[src/rtl/bcd_addsub_pkg.sv]
// Shared types and constants for the signed BCD add/subtract engine.
// Includes a digit-legality helper used when operands are accepted.
package bcd_addsub_pkg;

  localparam int NDIG_DEF = 3;
  localparam int CNT_W    = $clog2(NDIG_DEF);

  typedef logic [3:0] digit_t;

  localparam digit_t BCD_MAX  = 4'd9;
  localparam digit_t BCD_CORR = 4'd6;

  typedef enum logic [1:0] {
    IDLE,
    DIG,
    DONE
  } state_t;

  // True when every nibble of v is a legal BCD digit.
  function automatic logic bcd_ok(input logic [4*NDIG_DEF-1:0] v);
    bcd_ok = 1'b1;
    for (int i = 0; i < NDIG_DEF; i++) begin
      if (v[4*i +: 4] > BCD_MAX) bcd_ok = 1'b0;
    end
  endfunction

endpackage

[src/rtl/bcd_digit_addsub.sv]
// Combinational single-digit BCD adder/subtractor with carry/borrow in and out.
// The top module time-shares one instance across all digit positions.
module bcd_digit_addsub
  import bcd_addsub_pkg::*;
(
  input  digit_t x,
  input  digit_t y,
  input  logic   cin,
  input  logic   sub,
  output digit_t digit,
  output logic   cout
);

  logic [4:0] sum;
  logic [4:0] diff;
  logic [4:0] corr;

  // NOTE: every output of a combinational block gets a default first, so no
  // path through the if/else can leave it unassigned and infer a latch.
  always_comb begin
    digit = '0;
    cout  = 1'b0;
    sum   = {1'b0, x} + {1'b0, y} + {4'b0, cin};
    diff  = {1'b0, x} - {1'b0, y} - {4'b0, cin};
    corr  = sum + {1'b0, BCD_CORR};
    if (sub) begin
      // A negative difference shows up as bit 4 set; adding ten wraps it back
      // into 0..9 in the low nibble.
      if (diff[4]) begin
        digit = diff[3:0] + 4'd10;
        cout  = 1'b1;
      end else begin
        digit = diff[3:0];
      end
    end else begin
      if (sum > {1'b0, BCD_MAX}) begin
        digit = corr[3:0];
        cout  = 1'b1;
      end else begin
        digit = sum[3:0];
      end
    end
  end

endmodule

[src/rtl/bcd_signed_addsub_seq.sv]
// Sequential signed NDIG-digit BCD add/subtract, one digit per cycle LSB first.
// Comparator flags order the operands so subtraction always yields a magnitude.
module bcd_signed_addsub_seq
  import bcd_addsub_pkg::*;
#(
  parameter int NDIG = NDIG_DEF
) (
  input  logic            clk,
  input  logic            rst_n,
  input  logic            in_valid,
  output logic            in_ready,
  input  logic            op,
  input  logic            sign_a,
  input  logic [4*NDIG-1:0] a,
  input  logic            sign_b,
  input  logic [4*NDIG-1:0] b,
  input  logic            cmp_l,
  input  logic            cmp_e,
  input  logic            cmp_g,
  output logic            out_valid,
  input  logic            out_ready,
  output logic            res_sign,
  output logic [4*NDIG-1:0] res,
  output logic            ovf,
  output logic            err
);

  localparam int W = 4 * NDIG;

  state_t state, state_nxt;

  logic [CNT_W-1:0] cnt;
  logic [W-1:0]     x_sh, y_sh, acc;
  logic             carry, sub_r, sign_r, kill_r, err_r;

  logic             accept, last;
  logic             eff_sub, one_hot, bad, sel_swap, acc_sign;
  digit_t           dig;
  logic             dcout;
  logic [W-1:0]     acc_nxt;
  logic             fin_ovf;

  assign accept  = in_valid & in_ready;
  assign last    = (cnt == CNT_W'(NDIG - 1));
  assign acc_nxt = {dig, acc[W-1:4]};
  assign fin_ovf = ~sub_r & dcout;
  assign err     = err_r;

  // Operand ordering and error detection, evaluated on the accept cycle.
  always_comb begin
    eff_sub  = sign_a ^ sign_b ^ op;
    one_hot  = ({cmp_l, cmp_e, cmp_g} == 3'b100) ||
               ({cmp_l, cmp_e, cmp_g} == 3'b010) ||
               ({cmp_l, cmp_e, cmp_g} == 3'b001);
    bad      = !bcd_ok(a) || !bcd_ok(b) || !one_hot;
    sel_swap = eff_sub & cmp_l;
    acc_sign = sel_swap ? (sign_b ^ op) : sign_a;
  end

  bcd_digit_addsub u_digit (
    .x     (x_sh[3:0]),
    .y     (y_sh[3:0]),
    .cin   (carry),
    .sub   (sub_r),
    .digit (dig),
    .cout  (dcout)
  );

  // NOTE: state registers use non-blocking assignments so every flop samples
  // the pre-edge value of its neighbours regardless of statement order.
  always_ff @(posedge clk or negedge rst_n) begin
    if (!rst_n) state <= IDLE;
    else        state <= state_nxt;
  end

  always_comb begin
    state_nxt = state;
    in_ready  = 1'b0;
    out_valid = 1'b0;
    case (state)
      IDLE: begin
        in_ready = 1'b1;
        if (in_valid) state_nxt = DIG;
      end
      DIG: begin
        if (last) state_nxt = DONE;
      end
      DONE: begin
        out_valid = 1'b1;
        if (out_ready) state_nxt = IDLE;
      end
      default: state_nxt = IDLE;
    endcase
  end

  always_ff @(posedge clk or negedge rst_n) begin
    if (!rst_n) begin
      cnt      <= '0;
      x_sh     <= '0;
      y_sh     <= '0;
      acc      <= '0;
      carry    <= 1'b0;
      sub_r    <= 1'b0;
      sign_r   <= 1'b0;
      kill_r   <= 1'b0;
      err_r    <= 1'b0;
      res      <= '0;
      res_sign <= 1'b0;
      ovf      <= 1'b0;
    end else begin
      if (accept) begin
        cnt    <= '0;
        x_sh   <= sel_swap ? b : a;
        y_sh   <= sel_swap ? a : b;
        acc    <= '0;
        carry  <= 1'b0;
        sub_r  <= eff_sub;
        sign_r <= acc_sign;
        // Equal magnitudes under subtraction and any error force a clean zero.
        kill_r <= bad | (eff_sub & cmp_e);
        err_r  <= bad;
      end else if (state == DIG) begin
        cnt   <= cnt + 1'b1;
        x_sh  <= x_sh >> 4;
        y_sh  <= y_sh >> 4;
        acc   <= acc_nxt;
        carry <= dcout;
        if (last) begin
          res      <= kill_r ? '0 : acc_nxt;
          ovf      <= ~kill_r & fin_ovf;
          // A true zero never carries a negative sign.
          res_sign <= (kill_r || (acc_nxt == '0 && !fin_ovf)) ? 1'b0 : sign_r;
        end
      end else if (state == DONE && out_ready) begin
        err_r <= 1'b0;
      end
    end
  end

endmodule

[config.mk]
export PLATFORM = asap7
export DESIGN_NAME = bcd_signed_addsub_seq
export DESIGN_NICKNAME = d
export VERILOG_FILES = /design/src/rtl/bcd_addsub_pkg.sv /design/src/rtl/bcd_digit_addsub.sv /design/src/rtl/bcd_signed_addsub_seq.sv
export SDC_FILE = /design/constraint.sdc
export NUM_CORES = 1
export LEC_CHECK = 0
export ABC_AREA = 0
export BUFFER_PORTS_ARGS = -buffer_cell BUFx4_ASAP7_75t_R
export CAP_MARGIN = 15
export CORE_MARGIN = 1
export CORE_UTILIZATION = 60
export CORNER = WC
export CTS_CLUSTER_DIAMETER = 8
export DETAILED_ROUTE_END_ITERATION = 7
export PLACE_DENSITY = 0.83
export SLEW_MARGIN = 30
export SYNTH_ARGS = -nofsm -noshare
export SYNTH_HDL_FRONTEND = slang
export SYNTH_HIERARCHICAL = 1
export SYNTH_MINIMUM_KEEP_SIZE = 0
export SYNTH_SLANG_ARGS = --single-unit
[constraint.sdc]
# times in ps, capacitances in fF
create_clock -name clk -period 1319 [get_ports clk]
set_input_delay 65.95 -clock clk [delete_from_list [all_inputs] [get_ports clk]]
set_output_delay 65.95 -clock clk [all_outputs]
set_load 5 [all_outputs]
# Word level (Yosys, flattened, before mapping)
# Cells that the tools add are included.
# word_totals
ff_bits	59
latch_bits	0
mem_bits_rw	0
mem_bits_ro	0
in_bits	34
output_inout_bits	17
wordCells	103
memories	0
# op_classes
add_sub_neg	7
n_mul	0
div_mod_pow	0
order_cmp	7
eq_ne	10
shift	0
mux	36
bitwise	12
reduce_logical	18
# ops
cell	count
$mux 12	9
$gt 4x4->1 const B	6
$mux 1	18
$logic_not 12->1	1
$mux 4	3
$mux 2	5
$ne 2x2->1 const B	4
$pmux 2 s3	1
$reduce_and 3->1	2
$add 4x4->5	1
$add 5x1->5	1
$and 1x1->1	5
$gt 5x4->1 const B	1
$logic_or 1x1->1	5
$sub 4x4->5	1
$sub 5x1->5	1
$add 4x3->4 const B	1
$add 4x4->4 const B	1
$eq 2x2->1 const B	2
$logic_not 1->1	4
$reduce_bool 2->1	2
$eq 3x1->1 const B	1
$eq 3x2->1 const B	1
$eq 3x3->1 const B	1
other kinds (8)	13

# Longest topological paths before layout
# Gate-level depths: netlist (run 1).
# logic_depth
ltp_word	10
depth_mapped	15
ltp_nobuf	14

# Modules after synthesis
# The synthesis (run 1) kept the hierarchy.
# modules_own_cells
mod	instances	cells_each	area_each_um2	seq_area_each_um2
bcd_signed_addsub_seq	1	311	46.364	20.849
bcd_digit_addsub	1	56	6.153	0.000

# Worst setup path before layout (run 1)
# No wires, ideal clock.
# synth_timing
path_type	register -> register
startpoint	register y_sh[0]
endpoint	register res_sign
setup_ps	11.2
arrival_time_ps	728.9
path_slack_ps	578.9
path_stages_with_launch	16
n_path_buf	1
synth_period_minus_slack_ps	740.1
cell_sequence	DFFASRHQNx1 -> INVx1 -> FAx1 -> INVx1 -> MAJx2 -> MAJx2 -> INVx1 -> FAx1 -> INVx1 -> OA21x2 -> OA211x2 -> AOI21x1 -> OR4x1 -> OR4x1 -> AO32x1 -> BUFx2
# synth_between
word_cells_on_any_way	19
# synth_rtl
item	line_no	rtl
start: declaration	bcd_signed_addsub_seq.sv:33	logic [W-1:0] x_sh, y_sh, acc;
start signal: assignment	bcd_signed_addsub_seq.sv:114	y_sh <= sel_swap ? a : b;
start signal: assignment	bcd_signed_addsub_seq.sv:125	y_sh <= y_sh >> 4;
$add 4x4->5 or $sub 4x4->5 (tied branches)	bcd_digit_addsub.sv:23, bcd_digit_addsub.sv:24	
$add 5x1->5 or $sub 5x1->5 (tied branches)	bcd_digit_addsub.sv:23, bcd_digit_addsub.sv:24	
$add 4x3->4, or another cell as far along	bcd_digit_addsub.sv:25	corr = sum + {1'b0, BCD_CORR};
$mux 4 (on tied branches)	bcd_digit_addsub.sv:36, bcd_digit_addsub.sv:29	
$mux 4 *	bcd_digit_addsub.sv:26	if (sub) begin
via dig[1]	bcd_signed_addsub_seq.sv:38	digit_t dig;
$logic_not 12->1 *	bcd_signed_addsub_seq.sv:132	res_sign <= (kill_r || (acc_nxt == '0 && !fin_ovf)) ? 1'b0 : sign_r;
$logic_and 1x1->1 *	bcd_signed_addsub_seq.sv:132	
$logic_or 1x1->1 *	bcd_signed_addsub_seq.sv:132	
$mux 1 *	bcd_signed_addsub_seq.sv:132	
end signal: assignment	bcd_signed_addsub_seq.sv:132	
end: declaration	bcd_signed_addsub_seq.sv:22	output logic res_sign,
# Mark *: on every way through the listed nets, which the timed path passes. The rest lies on a longest branch.
# A chain may end at the register's enable or synchronous reset.

# Final worst setup path (run 1)
# Ends and elaborated chain as after synthesis.

==> metrics.md, run 1 <==
| Metric | Value |
|---|---|
| GRT Total Usage | 0.0927 |
| Clock Skew | 10.9 ps |
| Most frequent CP cell | INVx1 |
| Starting Density | 0.616 |
| First-pass GRT wire length | 1550 µm |
| Setup crit start kind | register |
| Routed len/inst | 1.80 µm |
| Hold Crit Class | input port to async pin |
| Overall Power | 0.265 mW |
| Max-slew headroom | 0.363 |
| Slowest Stage Delay on Critical Path | 147 ps |
| Crit-path slowest cell | FAx1 |
| Peak fanout along the critical path | 5 |
| Cell area after synthesis | 52.5 µm² |
| Flops & latches, synth | 55 |
| CP startpoint | y_sh[0] |
| Post-DP HPWL | 715 µm |
| Antenna diodes | 0 |
| Pins Over Slew Limit | 0 |
| Most used DFF post-synth | DFFASRHQNx1 |
| Setup TNS | 0 ps |
| Fillers | 440 |
| Root Buffer | BUFx2 |
| Max Fclk | 1280 MHz |
| Failing checks | hold timing |
| Skew-Pair Late Insertion Delay | 91 ps |
| Reg-to-reg startpoint | y_sh[0] |
| Finished Cell Area | 59.2 µm² |
| NumNets Final | 483 |
| End point of the critical path | res_sign |
| Worst R2R Path Depth | 14 |
| Max cap viols | 0 |
| GRT busiest layer | M3 |
| Vias per cell | 6.92 |
| TritonCTS buffer count | 5 |
| Final setup violation count | 0 |
| DR vias | 3548 |
| Placed Instance Area | 58.2 µm² |
| Ports | 51 |
| Synth top area cells | DFFASRHQNx1, OA211x2, AO21x1, AOI22x1, BUFx6f |
| Core Region | 85.3 µm² |
| Share of layout cells above drive strength 1 | 0.333 |
| Area share of the largest cell type after synthesis | 0.397 |
| M2 Usage GRT | 0.198 |
| Async SR Flop Fraction | 1.00 |
| Routability cong. | 0.543 |
| DRC viols | 0 |
| Routed WL | 923 µm |
| RSZ-0062 raised after global routing | no |
| Finished Core Util | 0.694 |
| I/O Buffers | 50 |
| GR Layer Usage M4 | 0.0271 |
| Die Span X | 11.4 µm |
| Gate Count Post-Synth | 367 |
| Buffer depth of the longest clock path | 2 |
| Hold slack final | -0.788 ps |
| Die height | 11.4 µm |
| Crit path capture type | register |
| Post-cts resize count | 0 |
| Syn avg cell area | 0.143 µm² |
| VDD IR max | 0.00125 V |
| CTS tree | done |
| Status | finished, violations left |
| Sequential element share of the synthesized area | 0.397 |
| Slew at the pin closest to its max-slew limit | 204 ps |
| Total die area | 129 µm² |
| Yosys cell types | 36 |
| Post-layout min period | 780 ps |
| Reg2reg end | res_sign |
| Initial DRC count | 83 |
| Final ANT Viol Nets | 0 |
| Total gr overflow | 0 |
| Vias in the first global route | 3407 |
| Hold Fails Final Rpt | 1 |
| Clock-pin slew on the worst setup and hold paths | 83 ps |
| Period utilisation layout | 0.591 |
| Critical path cell sequence | INVx1 -> FAx1 -> INVx1 -> MAJx2 -> MAJx2 -> INVx1 -> FAx1 -> INVx1 -> OA21x2 -> OA211x2 -> AOI21x1 -> OR4x1 -> OR4x1 -> AO32x1 |
| Pleak | 577 nW |
| Clock sinks | 55 |
| Htree depth | 2 |
| Worst Path Arrival | 873 ps |
| Synth top cells by count | DFFASRHQNx1, INVx1, AO21x1, OA211x2, AOI22x1 |
| Count leader, synth | DFFASRHQNx1 |
| Synth area leader | DFFASRHQNx1 |
| Drt pass-1 iters | 4 |
| Power Density | 4480 nW/µm² |
| Worst path required time | 1413 ps |
| Ys Warns | 33 |
| Rows | 34 |
| Area delta synth->final | 12.6% |
| Setup CP Type | register to register |
| GR Util M3 | 0.205 |
| Largest net degree at the start of global routing | 56 |
| Reg2Reg Setup Slack | 539 ps |
[area by class of cell]
type | instances | area (µm²) | area share
tie | 55 | 2.41 | 0.0407
clock inverter | 3 | 0.481 | 0.00813
inverter | 49 | 2.19 | 0.0370
multi-input combinational | 220 | 24.9 | 0.421
sequential | 55 | 20.8 | 0.352
timing repair buffer | 58 | 5.99 | 0.101
clock buffer | 5 | 0.365 | 0.00616
tap | 68 | 1.98 | 0.0335
[metrics by stage]
| step | cells | setup slack, ps |
|---|---|---|
| finish | 513 | 539 |
| global route | 513 | 519 |
| CTS | 512 | 548 |
| detailed placement | 504 | 558 |
| global placement | 497 | 580 |
| floorplan | 421 | 579 |
[repair_timing]
action,CTS,global route
hold buffers,0,1
hold endpoints to repair,0,1
setup buffers,0,0
[layout by cell type (no fill, tap or decap), types with 2 or more instances in the layout]
cell type     n
AO22x1        4
AOI211x1      4
BUFx6f        4
OR4x1         6
AOI21x1       3
AO221x1       8
AO21x1       29
FAx1          5
OR2x2        16
AND4x1        4
INVx1        48
AND3x1       14
XNOR2x2       4
OA21x2       15
AOI22x1      17
XNOR2x1       3
TIEHIx1      55
AO32x1        3
NOR2x1       10
AND2x2       15
INVx4         2
NAND2x1       6
OR3x1         7
OA211x2      23
MAJx2         4
DFFASRHQNx1  55
BUFx4        50
OAI21x1       8
BUFx2         8
OAI22x1       7
[routing by layer]
layer,routed length [µm],share of wire
M2,312,0.34
M3,494,0.54
M4,90,0.098
M5,26,0.028
M6,0,0
M7,0,0
[cell families (layout without fill, tap and decap cells)]
logic type | count (synthesis) | in the layout | share of synthesized area
simple gates | 81 | 81 | 0.143
xor+xnor | 7 | 7 | 0.0222
fa+ha+maj | 9 | 9 | 0.0294
flops | 55 | 55 | 0.397
buf+inv | 91 | 115 | 0.128
other cells | 1 | 55 | 0.000833
compound gates | 123 | 123 | 0.279
[sequential cells by signal (all words and copies together), names as in the netlist, 2 cells and up]
signal,flops
x_sh,12
state,2
acc,8
res,12
y_sh,12
cnt,2
[worst max-delay path, delay by kind of cell (launching register included)]
| family | cells | cell delay, ps |
|---|---|---|
| compound gates | 4 | 144 |
| fa+ha+maj | 4 | 275 |
| buf+inv | 4 | 135 |
| flops | 1 | 113 |
| simple gates | 2 | 113 |
[how the worst min path moves through the flow]
stage / start / cells past startpoint / slack, ps / endpoint
floorplan: rst_n / 0 / 38 / acc[10]
global placement: res[2] / 1 / 81 / res[2]
detailed placement: res[1] / 1 / 82 / res[1]
CTS: out_ready / 3 / 2 / state[1]
global route: rst_n / 1 / 2 / res[0]
finish: rst_n / 1 / -0.8 / err
[power by group]
| group | switching (mW) | internal, mW |
|---|---|---|
| Combinational | 0.0871 | 0.0858 |
| Clock | 0.0131 | 0.00430 |
| Sequential | 0.0162 | 0.0579 |
Power figures use the tool's default switching activity.
==> run 2, diff against run 1 <==
ABC_AREA = 1   (was 0)
CORE_UTILIZATION = 54   (was 60)
PLACE_DENSITY = 0.79   (was 0.83)
clock period = 675 ps   (was 1319 ps; I/O delays follow)
==> metrics.md, run 2 <==
| Metric | Value |
|---|---|
| Root Buffer | BUFx2 (unchanged) |
| Complex-gate fraction of the synthesized area | 0.254 (was 0.279) |
| Hold Fails Final Rpt | 0 (was 1) |
| Sequential element share of the synthesized area | 0.372 (was 0.397) |
| Vias in the first global route | 3941 (was 3407) |
| VDD IR max | 0.00420 V (was 0.00125 V) |
| First-pass GRT wire length | 1700 µm (was 1550 µm) |
| Htree depth | 2 (unchanged) |
| Share of layout cells above drive strength 1 | 0.255 (was 0.333) |
| Starting Density | 0.552 (was 0.616) |
| Routed WL | 974 µm (was 923 µm) |
| NumNets Final | 599 (was 483) |
| Routed len/inst | 1.53 µm (was 1.80 µm) |
| RSZ-0062 raised after global routing | no (unchanged) |
| Power Density | 8860 nW/µm² (was 4480 nW/µm²) |
| Flops & latches, synth | 55 (unchanged) |
| Skew-Pair Late Insertion Delay | 95 ps (was 91 ps) |
| Xor and xnor area share after synthesis | 0.0180 (was 0.0222) |
| Max-slew headroom | 0.433 (was 0.363) |
| Clock sinks | 55 (unchanged) |
| Ports | 51 (unchanged) |
| Commonest cells after routing, fill and taps aside | INVx1, DFFASRHQNx1, TIEHIx1, NAND2x1, BUFx4 (was DFFASRHQNx1, TIEHIx1, BUFx4, INVx1, AO21x1) |
| Vias per cell | 6.26 (was 6.92) |
| Area delta synth->final | 17.9% (was 12.6%) |
| Main combinational cell family by area after synthesis | compound AO/OA/AOI/OAI gates (unchanged) |
| TritonCTS buffer count | 5 (unchanged) |
| Post-layout min period | 640 ps (was 780 ps) |
| Async SR Flop Fraction | 1.00 (unchanged) |
| Total gr overflow | 0 (unchanged) |
| Yosys cell types | 32 (was 36) |
| Routability cong. | 0.535 (was 0.543) |
| Clock Skew | 12.9 ps (was 10.9 ps) |
| Pleak | 615 nW (was 577 nW) |
| Worst path required time | 742 ps (was 1413 ps) |
| Max cap viols | 0 (unchanged) |
| Synth top cells by count | INVx1, DFFASRHQNx1, NAND2x1, AO21x1, AOI21x1 (was DFFASRHQNx1, INVx1, AO21x1, OA211x2, AOI22x1) |
| I/O Buffers | 50 (unchanged) |
| Final setup violation count | 0 (unchanged) |
| Hold Crit Class | input port to register (was input port to async pin) |
| Drt pass-1 iters | 4 (unchanged) |
| Die height | 12.2 µm (was 11.4 µm) |
| DR vias | 3976 (was 3548) |
| Buffer depth of the longest clock path | 2 (unchanged) |
| Peak fanout along the critical path | 3 (was 5) |
| Total die area | 148 µm² (was 129 µm²) |
| Synth top area cells | DFFASRHQNx1, AOI21x1, NAND2x1, AO21x1, INVx1 (was DFFASRHQNx1, OA211x2, AO21x1, AOI22x1, BUFx6f) |
| Syn avg cell area | 0.125 µm² (was 0.143 µm²) |
| Setup CP Type | register to register (unchanged) |
| Gate Count Post-Synth | 448 (was 367) |
| Setup TNS | 0 ps (unchanged) |
| Largest regs | res (12), x_sh (12), y_sh (12) (unchanged) |
| Final ANT Viol Nets | 0 (unchanged) |
| GRT Total Usage | 0.0840 (was 0.0927) |
| Most used DFF post-synth | DFFASRHQNx1 (unchanged) |
| Area share of the largest cell type after synthesis | 0.372 (was 0.397) |
| Initial DRC count | 63 (was 83) |
| Clock-pin slew on the worst setup and hold paths | 85 ps (was 83 ps) |
| Max Fclk | 1560 MHz (was 1280 MHz) |
| Cell area after synthesis | 56.0 µm² (was 52.5 µm²) |
| Ys Warns | 33 (unchanged) |
| Period utilisation layout | 0.949 (was 0.591) |
| Count leader, synth | INVx1 (was DFFASRHQNx1) |
| Setup crit start kind | register (unchanged) |
| Die Span X | 12.2 µm (was 11.4 µm) |
| Rows | 37 (was 34) |
| Largest net degree at the start of global routing | 56 (unchanged) |
| Adder-cell share of the synthesized area | 0.0206 (was 0.0294) |
| Pins Over Slew Limit | 0 (unchanged) |
| Most common library cell in the layout ignoring fill and taps | INVx1 |
| Overall Power | 0.585 mW (was 0.265 mW) |
| Synth area leader | DFFASRHQNx1 (unchanged) |
| DRC viols | 0 (unchanged) |
| Slew at the pin closest to its max-slew limit | 181 ps (was 204 ps) |
| Worst Path Arrival | 707 ps (was 873 ps) |
| CTS tree | done (unchanged) |
| Crit path capture type | register (unchanged) |
| Simple-Gate Fraction of Synth Area | 0.204 (was 0.143) |
| Antenna diodes | 0 (unchanged) |
| Core Region | 101 µm² (was 85.3 µm²) |
| Post-DP HPWL | 755 µm (was 715 µm) |
| Status | finished, final reports clean (was finished, violations left) |
==> run 2: cell types whose count changed after synthesis, moves of 12 or more <==
cell / change
INVx1: +29
AOI22x1: -15
OAI21x1: +14
AO32x1: +15
OR2x2: -16
NOR2x1: +13
BUFx2: +16
AO21x1: +12
NAND2x1: +47
OA211x2: -23
AOI21x1: +37
==> run 2: repair_timing <==
item                       4_1_cts  5_1_grt
setup buffers                    0        1
hold endpoints to repair        67        4
setup endpoints to repair        0        1
hold buffers                    28        4
==> run 2: per-stage QoR <==
stage | setup slack (ps) | hold WS (ps) | instance area (µm²) | cells | utilization
floorplan | 28.2 | 5.50 | 58.3 | 502 | -
global placement | 50.3 | 84.0 | 62.5 | 592 | 0.616
detailed placement | 32.6 | 84.6 | 62.8 | 594 | 0.619
CTS | 18.6 | 3.06 | 65.6 | 630 | 0.647
global route | 1.66 | 0.311 | 66.0 | 635 | 0.651
finish | 34.6 | 5.08 | 66.0 | 635 | 0.651
==> run 2: routing by layer <==
layer | wire length (µm) | GRT usage
M3 | 539 | 0.192
M5 | 35 | 0.0243
M2 | 325 | 0.175
M4 | 74 | 0.0158
M6 | 0 | 0
M7 | 0 | 0
==> run 2: worst paths after layout <==
path	start	endpoint	slack [ps]	cells past startpoint
max	y_sh[0]	res_sign	35	14
min	b[7]	x_sh[7]	5	5
max reg2reg	y_sh[0]	res_sign	35	14
min reg2reg	sign_r	sign_r	81	1
max in group asynchronous	rst_n	x_sh[2]	611	4
min in group asynchronous	rst_n	err	14	4
==> run 2: worst max-delay path, cell delays in order, from the launching register on <==
cell	delay (ps)
DFFASRHQNx1	111
INVx1	41
FAx1	34
INVx1	32
OA21x2	39
OAI21x1	19
FAx1	91
BUFx3	39
INVx1	21
OAI21x1	28
XOR2x1	45
OAI21x1	28
OR4x1	38
NOR3x1	26
OAI22x1	22
==> run 2: logic make-up (layout without fill, tap and decap cells) <==
logic type                 count (synthesis)  after routing
DFF                                       55             55
buffers and inverters                    123            182
adders and majority gates                  6              6
and+or+nand+nor                          125            125
other                                      1             55
AOI/OAI and AO/OA                        132            132
xor gates and xnor gates                   6              6
==> run 2: final cells by class <==
class	count	area, µm²
tie cells	55	2.41
flip-flops and latches	55	20.8
clock buffers	5	0.365
clock inverters	3	0.335
multi-input cells	269	27.8
well taps	74	2.16
repair buffers	92	8.37
fillers	559	35.4
inverters	82	3.69
==> run 2: where the power goes <==
| part | switching (mW) | internal, mW | total (mW) | leakage, nW |
|---|---|---|---|---|
| sequential | 0.0176 | 0.123 | 0.141 | 122 |
| clock | 0.0264 | 0.00907 | 0.0354 | 10.7 |
| combinational | 0.232 | 0.176 | 0.408 | 483 |
| total | 0.276 | 0.308 | 0.585 | 615 |
